===== src/rtl/uart_pkg.sv =====
// ============================================================================
// Module   : uart_pkg
// Brief    : Shared UART types, line levels and parity helper (TX and RX).
// Revision : 1.0 - initial release
// ============================================================================
`default_nettype none

package uart_pkg;

  localparam logic UART_IDLE_LEVEL  = 1'b1;
  localparam logic UART_START_LEVEL = 1'b0;

  typedef enum logic [2:0] {
    ST_IDLE   = 3'd0,
    ST_ARM    = 3'd1,
    ST_START  = 3'd2,
    ST_DATA   = 3'd3,
    ST_PARITY = 3'd4,
    ST_STOP   = 3'd5
  } uart_state_e;

  // Narrower words are zero-extended by the caller, which leaves the XOR unchanged.
  function automatic logic calc_parity(input logic [8:0] data, input logic odd);
    return (^data) ^ odd;
  endfunction

endpackage

`default_nettype wire


===== src/rtl/uart_tx_serializer.sv =====
// ============================================================================
// Module   : uart_tx_serializer
// Brief    : Baud-tick driven UART transmitter, valid/ready byte input.
// Revision : 1.0 - initial release
// ============================================================================
`default_nettype none

module uart_tx_serializer
  import uart_pkg::*;
#(
  parameter int DATA_BITS  = 8,
  parameter int PARITY_EN  = 0,
  parameter int PARITY_ODD = 0,
  parameter int STOP_BITS  = 1
) (
  input  logic                 clk,
  input  logic                 rst,
  input  logic                 baud_tick,
  input  logic [DATA_BITS-1:0] tx_data,
  input  logic                 tx_valid,
  output logic                 tx_ready,
  output logic                 tx,
  output logic                 busy
);

  localparam int                CNT_W       = (DATA_BITS > 1) ? $clog2(DATA_BITS) : 1;
  localparam logic [CNT_W-1:0]  c_last_bit  = CNT_W'(DATA_BITS - 1);
  localparam logic              c_last_stop = 1'(STOP_BITS - 1);
  localparam logic              c_odd       = (PARITY_ODD != 0);

  uart_state_e          r_state, w_state_next;
  logic                 r_tx, w_tx_next;
  logic [DATA_BITS-1:0] r_shift, w_shift_next;
  logic                 r_parity, w_parity_next;
  logic                 r_pending, w_pending_next;
  logic [CNT_W-1:0]     r_bit_cnt, w_bit_cnt_next;
  logic                 r_stop_cnt, w_stop_cnt_next;

  logic w_final_stop;
  logic w_accept;
  logic w_new_parity;

  assign w_final_stop = (r_state == ST_STOP) && (r_stop_cnt == c_last_stop);
  assign tx_ready     = (r_state == ST_IDLE) || (w_final_stop && !r_pending);
  assign w_accept     = tx_valid && tx_ready;
  assign w_new_parity = calc_parity(9'(tx_data), c_odd);
  assign tx           = r_tx;
  assign busy         = (r_state != ST_IDLE);

  always_ff @(posedge clk) begin
    if (rst) begin
      r_state    <= ST_IDLE;
      r_tx       <= UART_IDLE_LEVEL;
      r_shift    <= '0;
      r_parity   <= 1'b0;
      r_pending  <= 1'b0;
      r_bit_cnt  <= '0;
      r_stop_cnt <= 1'b0;
    end else begin
      r_state    <= w_state_next;
      r_tx       <= w_tx_next;
      r_shift    <= w_shift_next;
      r_parity   <= w_parity_next;
      r_pending  <= w_pending_next;
      r_bit_cnt  <= w_bit_cnt_next;
      r_stop_cnt <= w_stop_cnt_next;
    end
  end

  always_comb begin
    w_state_next    = r_state;
    w_tx_next       = r_tx;
    w_shift_next    = r_shift;
    w_parity_next   = r_parity;
    w_pending_next  = r_pending;
    w_bit_cnt_next  = r_bit_cnt;
    w_stop_cnt_next = r_stop_cnt;

    case (r_state)
      ST_IDLE: begin
        w_tx_next = UART_IDLE_LEVEL;
        // A tick coinciding with the accept is deliberately not used.
        if (w_accept) begin
          w_shift_next  = tx_data;
          w_parity_next = w_new_parity;
          w_state_next  = ST_ARM;
        end
      end

      ST_ARM: begin
        if (baud_tick) begin
          w_state_next = ST_START;
          w_tx_next    = UART_START_LEVEL;
        end
      end

      ST_START: begin
        if (baud_tick) begin
          w_state_next   = ST_DATA;
          w_tx_next      = r_shift[0];
          w_shift_next   = r_shift >> 1;
          w_bit_cnt_next = '0;
        end
      end

      ST_DATA: begin
        if (baud_tick) begin
          if (r_bit_cnt == c_last_bit) begin
            if (PARITY_EN != 0) begin
              w_state_next = ST_PARITY;
              w_tx_next    = r_parity;
            end else begin
              w_state_next    = ST_STOP;
              w_tx_next       = UART_IDLE_LEVEL;
              w_stop_cnt_next = 1'b0;
            end
          end else begin
            w_bit_cnt_next = r_bit_cnt + 1'b1;
            w_tx_next      = r_shift[0];
            w_shift_next   = r_shift >> 1;
          end
        end
      end

      ST_PARITY: begin
        if (baud_tick) begin
          w_state_next    = ST_STOP;
          w_tx_next       = UART_IDLE_LEVEL;
          w_stop_cnt_next = 1'b0;
        end
      end

      ST_STOP: begin
        w_tx_next = UART_IDLE_LEVEL;
        if (w_accept) begin
          w_shift_next   = tx_data;
          w_parity_next  = w_new_parity;
          w_pending_next = 1'b1;
        end
        if (baud_tick) begin
          if (!w_final_stop) begin
            w_stop_cnt_next = 1'b1;
          end else if (r_pending || w_accept) begin
            // Back-to-back frame: start bit follows the stop bit with no idle gap.
            w_state_next   = ST_START;
            w_tx_next      = UART_START_LEVEL;
            w_pending_next = 1'b0;
          end else begin
            w_state_next = ST_IDLE;
          end
        end
      end

      default: begin
        w_state_next = ST_IDLE;
        w_tx_next    = UART_IDLE_LEVEL;
      end
    endcase
  end

endmodule

`default_nettype wire


===== config.mk =====
export PLATFORM = asap7
export DESIGN_NAME = uart_tx_serializer
export DESIGN_NICKNAME = d
export VERILOG_FILES = /design/src/rtl/uart_pkg.sv /design/src/rtl/uart_tx_serializer.sv
export SDC_FILE = /design/constraint.sdc
export NUM_CORES = 1
export LEC_CHECK = 0
export CELL_PAD_IN_SITES_DETAIL_PLACEMENT = 0
export CELL_PAD_IN_SITES_GLOBAL_PLACEMENT = 1
export CORE_AREA = 1 1 6.9 7.1
export CORNER = BC
export DETAILED_ROUTE_END_ITERATION = 6
export DIE_AREA = 0 0 7.9 8.1
export DONT_BUFFER_PORTS = 1
export PLACE_DENSITY = 0.86
export SYNTH_ARGS = -nofsm -noshare
export SYNTH_HDL_FRONTEND = slang
export SYNTH_SLANG_ARGS = --single-unit

===== constraint.sdc =====
# times in ps, capacitances in fF
create_clock -name clk -period 210 [get_ports clk]
set_clock_uncertainty 10 [all_clocks]
set_input_delay 0 -clock clk [delete_from_list [all_inputs] [get_ports clk]]
set_output_delay 0 -clock clk [all_outputs]
set_load 1 [all_outputs]

==> results.yml, run 1 <==
layout:
  layout-drive-gt1-share_pct: 47.6
  instances_no_fill: 210
  fillers: 177
  utilization_pct: 58.4
  num_antenna_cells: 0
  area_growth_pct: 29.7
  fin_nets: 179
routing:
  m4_length_um: 19
  first_pass_iters: 2
  vias: 1324
  drtIter0Drc: 61
  drt-total-wl_um: 322
  dr_wl_m3_um: 161
  drc_errors: 0
  avgViaCountPerCell: 6.30
  wl_m2_um: 120
  ant_nets: 0
  avgRoutedWirePerCell_um: 1.53
timing:
  fin_tns_setup_ps: 0
  drv_slew: 0
  max-slew-margin-rel_pct: 83.2
  tightest_slew_ps: 53.7
  clock.fmax_ghz: 4.92
  rsz0062_at_grt: "false"
  finalHoldViolCount: 0
  fin_crit_sh_pct: 96.9
  min_period_ps: 203
  setup_viol: 0
clock_tree:
  cts_root_buf: "BUFx2"
  clock-sinks: 17
  htreeDepth: 1
  clk_latency_ps: 33
  numCtsBuffers: 3
  cts_setup_buffers: 0
  clk_pin_slew_ps: 24
  cts_buffer_depth: 2
  cts_tree: "built"
floorplanning:
  die_area_um2: 64.0
  coreArea_um2: 34.6
  num_io_pins: 15
  num_rows: 22
  die_y_um: 8.10
  initial_core_util_pct: 45.0
  die_w_um: 7.90
power_and_ir_drop:
  power.switching_uw: 233
  swShare_pct: 36.6
  p_int_uw: 402
  pwr-share-clk_pct: 14.7
  p_comb_share_pct: 52.4
  p_leak_uw: 0.0123
  seqPwrFrac_pct: 32.9
  ir_drop_mv: 17.7
  power.density_mw_per_mm2: 31400
  power_uw: 635
job:
  timing.max_cap.violations: 0
yosys:
  ys_seq_area_share_pct: 31.8
  syn-num-nets: 135
  ys_warn_count: 1
  synth_cell_type_count: 28
  synth_cells: 123
  synth_ff_type: "DFFHQNx1"
  netlist_area_um2: 15.6
  synthArstFlopShare_pct: 0
  ys_ff_latch: 17
  syn_avg_cell_area_um2: 0.127
global_routing:
  grt_start_max_net_pins: 18
  track_usage_pct: 6.60
  gr-total-overflow: 0
  grt_pass1_vias: 1253
  grt_pass1_wl_um: 548
setup_path:
  required_ps: 221
  worstSetupPathType: "register to register"
  arrival_ps: 215
  critPathLaunchType: "register"
  crit_path_end_kind: "register"
  crit_fanout: 17
place:
  gp_congestion: 0.474
  dp_hpwl_um: 215
  io_buffers: 0
  place_inst: 169
outcome:
  status: "finished clean"
min_path:
  hold_path_class: "input port to register"
registers in the layout, summed over array words and instances, names as in the netlist:
signal / flops
r_stop_cnt: 1
r_bit_cnt: 3
r_state: 3
r_pending: 1
r_shift: 8
tx: 1
routing by layer:
metal | global-route usage (%) | vias to the layer above | share of wire [%]
M1 | - | 534 | -
M2 | 15.3 | 709 | 37
M3 | 12.8 | 61 | 50
M4 | 1.14 | 20 | 5.9
M5 | 3.03 | 0 | 6.5
M6 | 0 | 0 | 0
M7 | 0 | - | 0
what timing repair did:
| item | in CTS | in global routing |
|---|---|---|
| hold buffers | 37 | 0 |
| endpoints found under the hold margin | 17 | 0 |
| setup endpoints to repair | 0 | 7 |
| resized for setup | 0 | 1 |
power groups by stage:
stage | registers (µW) | clock network, µW | logic [µW]
4_1_cts | 208 | 93.2 | 331
3_3_place_gp | 212 | 0 | 297
6_report | 209 | 93.0 | 333
2_1_floorplan | 203 | 0 | 277
5_1_grt | 211 | 98.0 | 346
3_5_place_dp | 213 | 0 | 301
cells in the final DEF, fill, tap and decap left out:
cell and n:
AND2x2 10, AND3x1 9, AND4x1 2, AND4x2 1
AND5x1 1, AO21x1 2, AO221x1 1, AO22x1 3
AO32x1 2, AOI211x1 9, AOI21x1 2, BUFx12 1
BUFx2 40, BUFx3 10, DFFHQNx1 16, DFFHQNx2 1
INVx1 10, NAND2x1 12, NOR2x1 3, NOR3x1 1
OA211x2 9, OA21x2 4, OAI21x1 3, OR2x2 1
OR3x1 7, OR3x2 1, OR4x1 3, OR5x1 1
XNOR2x2 1
through the flow:
stage	hold WS, ps	setup slack [ps]	cell area [µm²]
final	1.38	6.62	20.2
after CTS	0.929	3.76	20.2
after global routing	1.08	1.79	20.2
after global placement	-13.0	20.3	17.1
after detailed placement	-12.9	18.2	17.1
after floorplan	-4.03	16.0	15.6
path summary, 6_finish.rpt:
check | depth (start not counted) | from | slack [ps] | end
setup reg to reg | 7 | r_state[1]$_SDFFE_PP0P_ | 7 | r_shift[6]$_SDFFE_PP0P_
hold / removal | 3 | tx_valid | 1 | r_shift[1]$_SDFFE_PP0P_
hold reg to reg | 1 | r_shift[1]$_SDFFE_PP0P_ | 31 | r_shift[1]$_SDFFE_PP0P_
setup / recovery | 7 | r_state[1]$_SDFFE_PP0P_ | 7 | r_shift[6]$_SDFFE_PP0P_
cell type report:
| class | count | area (µm²) | area share [%] |
|---|---|---|---|
| multi-input cells | 88 | 9.52 | 47.0 |
| flip-flops and latches | 17 | 4.97 | 24.6 |
| inverters | 10 | 0.437 | 2.16 |
| well taps | 44 | 1.28 | 6.34 |
| clock buffers | 4 | 0.452 | 2.23 |
| repair buffers | 47 | 3.57 | 17.7 |
Yosys cell counts (all sizes together) (2+ instances only):
cell type	number	share of area [%]
OR4	3	2.0
OA211	9	6.7
OR3	8	4.6
DFFHQN	17	32
AND2	10	5.6
OA21	4	2.6
NAND2	12	6.7
AOI211	9	10
OAI21	3	2.2
AOI21	2	1.5
AO32	2	1.5
AND4	3	2.1
AO21	2	1.1
BUF	8	4.4
AO22	3	2.5
NOR2	3	1.7
INV	10	2.8
AND3	9	5.0
critical path, cell delays in order (launching register included):
cell and delay (ps):
DFFHQNx2 54, INVx1 21, NAND2x1 15, BUFx3 26, NAND2x1 9, BUFx2 14
OA211x2 26, AOI211x1 11
kinds of logic after synthesis:
family,after synthesis,share of synthesized area (%)
buf+inv,18,7.20
simple gates,52,30.7
flops,17,31.8
xor+xnor,1,1.03
compound gates,35,29.3
Note: power is estimated with default switching activity, not from simulation.
==> inputs of run 2 (changes only) <==
--- a/config.mk
+++ b/config.mk
@@ -7,12 +7,12 @@
 export LEC_CHECK = 0
 export CELL_PAD_IN_SITES_DETAIL_PLACEMENT = 0
 export CELL_PAD_IN_SITES_GLOBAL_PLACEMENT = 1
-export CORE_AREA = 1 1 6.9 7.1
+export CORE_AREA = 1 1 6.9 6.5
 export CORNER = BC
 export DETAILED_ROUTE_END_ITERATION = 6
-export DIE_AREA = 0 0 7.9 8.1
+export DIE_AREA = 0 0 7.9 7.5
 export DONT_BUFFER_PORTS = 1
-export PLACE_DENSITY = 0.86
+export PLACE_DENSITY = 0.93
 export SYNTH_ARGS = -nofsm -noshare
 export SYNTH_HDL_FRONTEND = slang
 export SYNTH_SLANG_ARGS = --single-unit
==> constraint.sdc (replaced) <==
# times in ps, capacitances in fF
create_clock -name clk -period 240 [get_ports clk]
set_clock_uncertainty 10 [all_clocks]
set_input_delay 0 -clock clk [delete_from_list [all_inputs] [get_ports clk]]
set_output_delay 0 -clock clk [all_outputs]
set_load 1 [all_outputs]
==> results.yml, run 2 (same netlist as run 1, synthesis figures left out) <==
outcome:
  status: "finished clean"
floorplanning:
  die_w_um: 7.90
  initial_core_util_pct: 49.5
  die_area_um2: 59.3
  num_rows: 20
  die_y_um: 7.50
  num_io_pins: 15
  coreArea_um2: 31.5
timing:
  rsz0062_at_grt: "false"
  holdWs_ps: 2.00
  clock.fmax_ghz: 4.26
  tightest_slew_ps: 54.3
  finalHoldViolCount: 0
  fin_tns_setup_ps: 0
  min_period_ps: 235
  max-slew-margin-rel_pct: 83.0
  fin_crit_sh_pct: 97.8
  setup_viol: 0
  drv_slew: 0
global_routing:
  grt_pass1_wl_um: 537
  grt_pass1_vias: 1261
  grt_start_max_net_pins: 16
  gr-total-overflow: 0
  track_usage_pct: 7.13
layout:
  mostFrequentLayoutCells: "BUFx2 (43), DFFHQNx1 (17), NAND2x1 (12)"
  top_register: "r_shift"
  fin_nets: 178
  layout-drive-gt1-share_pct: 46.7
  largest_reg_flops: 8
  fillers: 137
  num_antenna_cells: 0
  utilization_pct: 63.4
  top_regs: "r_shift (8), r_bit_cnt (3), r_state (3)"
  area_growth_pct: 28.0
  final_common_cell: "BUFx2"
setup_path:
  crit_path_end_kind: "register"
  crit_fanout: 15
  rrSetupSlack_ps: 5
  critPathLaunchType: "register"
  arrival_ps: 254
  required_ps: 259
  worstSetupPathType: "register to register"
power_and_ir_drop:
  ir_drop_mv: 15.5
  power.density_mw_per_mm2: 28400
  power_uw: 568
  p_leak_uw: 0.0121
routing:
  wl_m2_um: 112
  avgViaCountPerCell: 6.53
  avgRoutedWirePerCell_um: 1.51
  drtIter0Drc: 48
  m4_length_um: 29
  ant_nets: 0
  first_pass_iters: 2
  drc_errors: 0
  vias: 1339
  drt-total-wl_um: 310
  dr_wl_m3_um: 152
clock_tree:
  clk_pin_slew_ps: 24
  htreeDepth: 1
  numCtsBuffers: 3
  clock-sinks: 17
  cts_buffer_depth: 2
  cts_tree: "built"
  cts_root_buf: "BUFx2"
  clk_latency_ps: 34
place:
  io_buffers: 0
  dp_hpwl_um: 204
  gp_congestion: 0.499
min_path:
  hold_path_class: "input port to register"
job:
  timing.max_cap.violations: 0
[run 2: metal layers]
layer  global-route usage, %  vias up  part of all wire (%)
M3                      14.2       91                    49
M1                         -      532                     -
M7                         0        -                     0
M2                      15.2      700                    36
M4                      2.63       16                   9.4
M6                         0        0                     0
M5                      2.86        0                   4.8
[run 2: worst max-delay path, cell delays in order (launching register included)]
cell,delay [ps]
DFFHQNx1,56
INVx1,25
NAND2x1,21
BUFx3,28
NAND2x1,8
BUFx2,14
OA211x2,26
BUFx2,14
AOI211x1,10
BUFx2,16
[run 2: layout make-up]
type                       count  area (µm²)  area share (%)
multi-input combinational     88        9.52            47.7
sequential                    17        4.96            24.8
timing repair buffer          46        3.44            17.2
tap                           40        1.17            5.84
clock buffer                   4       0.452            2.26
inverter                      10       0.437            2.19
[run 2: through the flow]
stage                     cells  instance area (µm²)  setup WS [ps]
final                       205                 20.0           5.33
after global routing        205                 20.0          0.348
after CTS                   205                 20.0           9.21
after detailed placement    161                 16.6           35.3
after global placement      161                 16.6           38.9
after floorplan             123                 15.6           46.0
[run 2: final timing paths]
path                             endpoint               startpoint  cells after the start
setup / recovery  r_shift[6]$_SDFFE_PP0P_  r_state[1]$_SDFFE_PP0P_                      9
hold / removal    r_shift[5]$_SDFFE_PP0P_                 tx_valid                      3
setup reg to reg  r_shift[6]$_SDFFE_PP0P_  r_state[1]$_SDFFE_PP0P_                      9
hold reg to reg   r_shift[2]$_SDFFE_PP0P_  r_shift[2]$_SDFFE_PP0P_                      1
[run 2: where the power goes]
part	total, µW	switching [µW]	leakage [µW]	internal, µW
registers	186	26.6	0.00274	159
logic	301	145	0.00896	157
clock network	80.6	35.6	0.000359	45.0
total	568	207	0.0121	361
[run 2: what timing repair did]
item,in CTS,in global routing
setup buffers,0,0
gates resized for setup,0,0
hold endpoints to repair,17,0
hold buffers,40,0
==> inputs of run 3 (changes only) <==
==> config.mk (replaced) <==
export PLATFORM = asap7
export DESIGN_NAME = uart_tx_serializer
export DESIGN_NICKNAME = d
export VERILOG_FILES = /design/src/rtl/uart_pkg.sv /design/src/rtl/uart_tx_serializer.sv
export SDC_FILE = /design/constraint.sdc
export NUM_CORES = 1
export LEC_CHECK = 0
export CAP_MARGIN = 40
export CORE_AREA = 1 1 6.5 6.2
export CORNER = BC
export DETAILED_ROUTE_END_ITERATION = 6
export DIE_AREA = 0 0 7.5 7.2
export DONT_BUFFER_PORTS = 1
export PLACE_DENSITY = 0.86
export SYNTH_ARGS = -nofsm -noshare
export SYNTH_HDL_FRONTEND = slang
export SYNTH_SLANG_ARGS = --single-unit
==> results.yml, run 3 (same netlist as run 1, synthesis figures left out) <==
global_routing:
  grt_pass1_vias: 1235
  grt_pass1_wl_um: 554
  gr-total-overflow: 0
  grt_start_max_net_pins: 18
  track_usage_pct: 7.77
setup_path:
  worstSetupPathType: "register to register"
  crit_path_end_kind: "register"
  arrival_ps: 237
  critPathLaunchType: "register"
  required_ps: 251
  crit_fanout: 9
layout:
  layout-drive-gt1-share_pct: 44.3
  top_register: "r_shift"
  area_growth_pct: 23.0
  fin_nets: 171
  largest_reg_flops: 8
  mostFrequentLayoutCells: "BUFx2 (37), DFFHQNx1 (17), NAND2x1 (12)"
  top_regs: "r_shift (8), r_bit_cnt (3), r_state (3)"
  final_common_cell: "BUFx2"
  instances_no_fill: 194
  num_antenna_cells: 0
  design_area_um2: 19.2
floorplanning:
  num_rows: 18
  initial_core_util_pct: 58.9
  die_w_um: 7.50
  die_y_um: 7.20
  coreArea_um2: 26.5
  num_io_pins: 15
  die_area_um2: 54.0
timing:
  holdWs_ps: 0.153
  tightest_slew_ps: 56.8
  setup_viol: 0
  max-slew-margin-rel_pct: 82.2
  finalHoldViolCount: 0
  fin_crit_sh_pct: 93.9
  fin_ws_ps: 14.6
  drv_slew: 0
  min_period_ps: 225
  clock.fmax_ghz: 4.44
  fin_tns_setup_ps: 0
  rsz0062_at_grt: "false"
routing:
  dr_wl_m3_um: 172
  m4_length_um: 42
  wl_m2_um: 115
  drt-total-wl_um: 350
  avgRoutedWirePerCell_um: 1.80
  avgViaCountPerCell: 7.13
  ant_nets: 0
  drtIter0Drc: 27
  vias: 1384
  first_pass_iters: 2
  drc_errors: 0
clock_tree:
  htreeDepth: 1
  clk_pin_slew_ps: 23
  cts_setup_buffers: 0
  clock-sinks: 17
  clk_latency_ps: 33
  cts_root_buf: "BUFx2"
  numCtsBuffers: 3
  cts_tree: "built"
  cts_resized: 0
  cts_buffer_depth: 2
  cts_hold_buffers: 33
outcome:
  status: "finished clean"
place:
  preCtsSetupSlack_ps: 35.5
  place_inst: 157
  gp_congestion: 0.485
  placed_cell_area_um2: 16.5
  io_buffers: 0
  dp_hpwl_um: 220
power_and_ir_drop:
  p_leak_uw: 0.0115
  ir_drop_mv: 12.3
  power.density_mw_per_mm2: 27700
min_path:
  hold_path_class: "input port to register"
job:
  timing.max_cap.violations: 0
[run 3: changes by cell type in the layout (fill, tap and decap cells not counted), sizes merged]
cell / change
BUF: -7
[run 3: metal layers]
metal  GRT usage, %  vias to the layer above  part of all wire, %
M4             1.95                       20                   12
M3             16.6                      132                   49
M1                -                      518                    -
M7                0                        -                    0
M2             16.6                      714                   33
M5             2.50                        0                  5.4
M6                0                        0                    0
[run 3: worst paths after layout]
check,start,slack (ps),end,cells after the start
worst max-delay path,r_state[0]$_SDFFE_PP0P_,15,r_shift[3]$_SDFFE_PP0P_,6
worst min-delay path,tx_data[2],0.2,r_shift[2]$_SDFFE_PP0P_,5
worst max register to register,r_state[0]$_SDFFE_PP0P_,15,r_shift[3]$_SDFFE_PP0P_,6
worst min register to register,r_shift[2]$_SDFFE_PP0P_,31,r_shift[2]$_SDFFE_PP0P_,1
[run 3: layout make-up]
type,instances,area (µm²)
fill,115,7.32
tap,36,1.05
inverter,10,0.437
sequential,17,4.96
timing repair buffer,39,2.93
multi-input combinational,88,9.52
clock buffer,4,0.292
[run 3: worst max-delay path, stage by stage (launching register included)]
cell,delay (ps)
DFFHQNx1,57
OR4x1,36
AND4x2,22
OR3x2,33
OA211x2,30
BUFx2,14
AOI211x1,9
[run 3: power breakdown]
part	leakage (µW)	switching (µW)	internal [µW]
clock	0.000174	35.4	22.3
sequential	0.00274	26.5	159
combinational	0.00856	144	144
total	0.0115	206	326
[run 3: per-stage QoR]
step | total power [µW] | util (%)
global route | 545 | 72.4
detailed placement | 434 | 62.2
floorplan | 420 | -
CTS | 525 | 72.4
finish | 532 | 72.4
global placement | 429 | 62.2
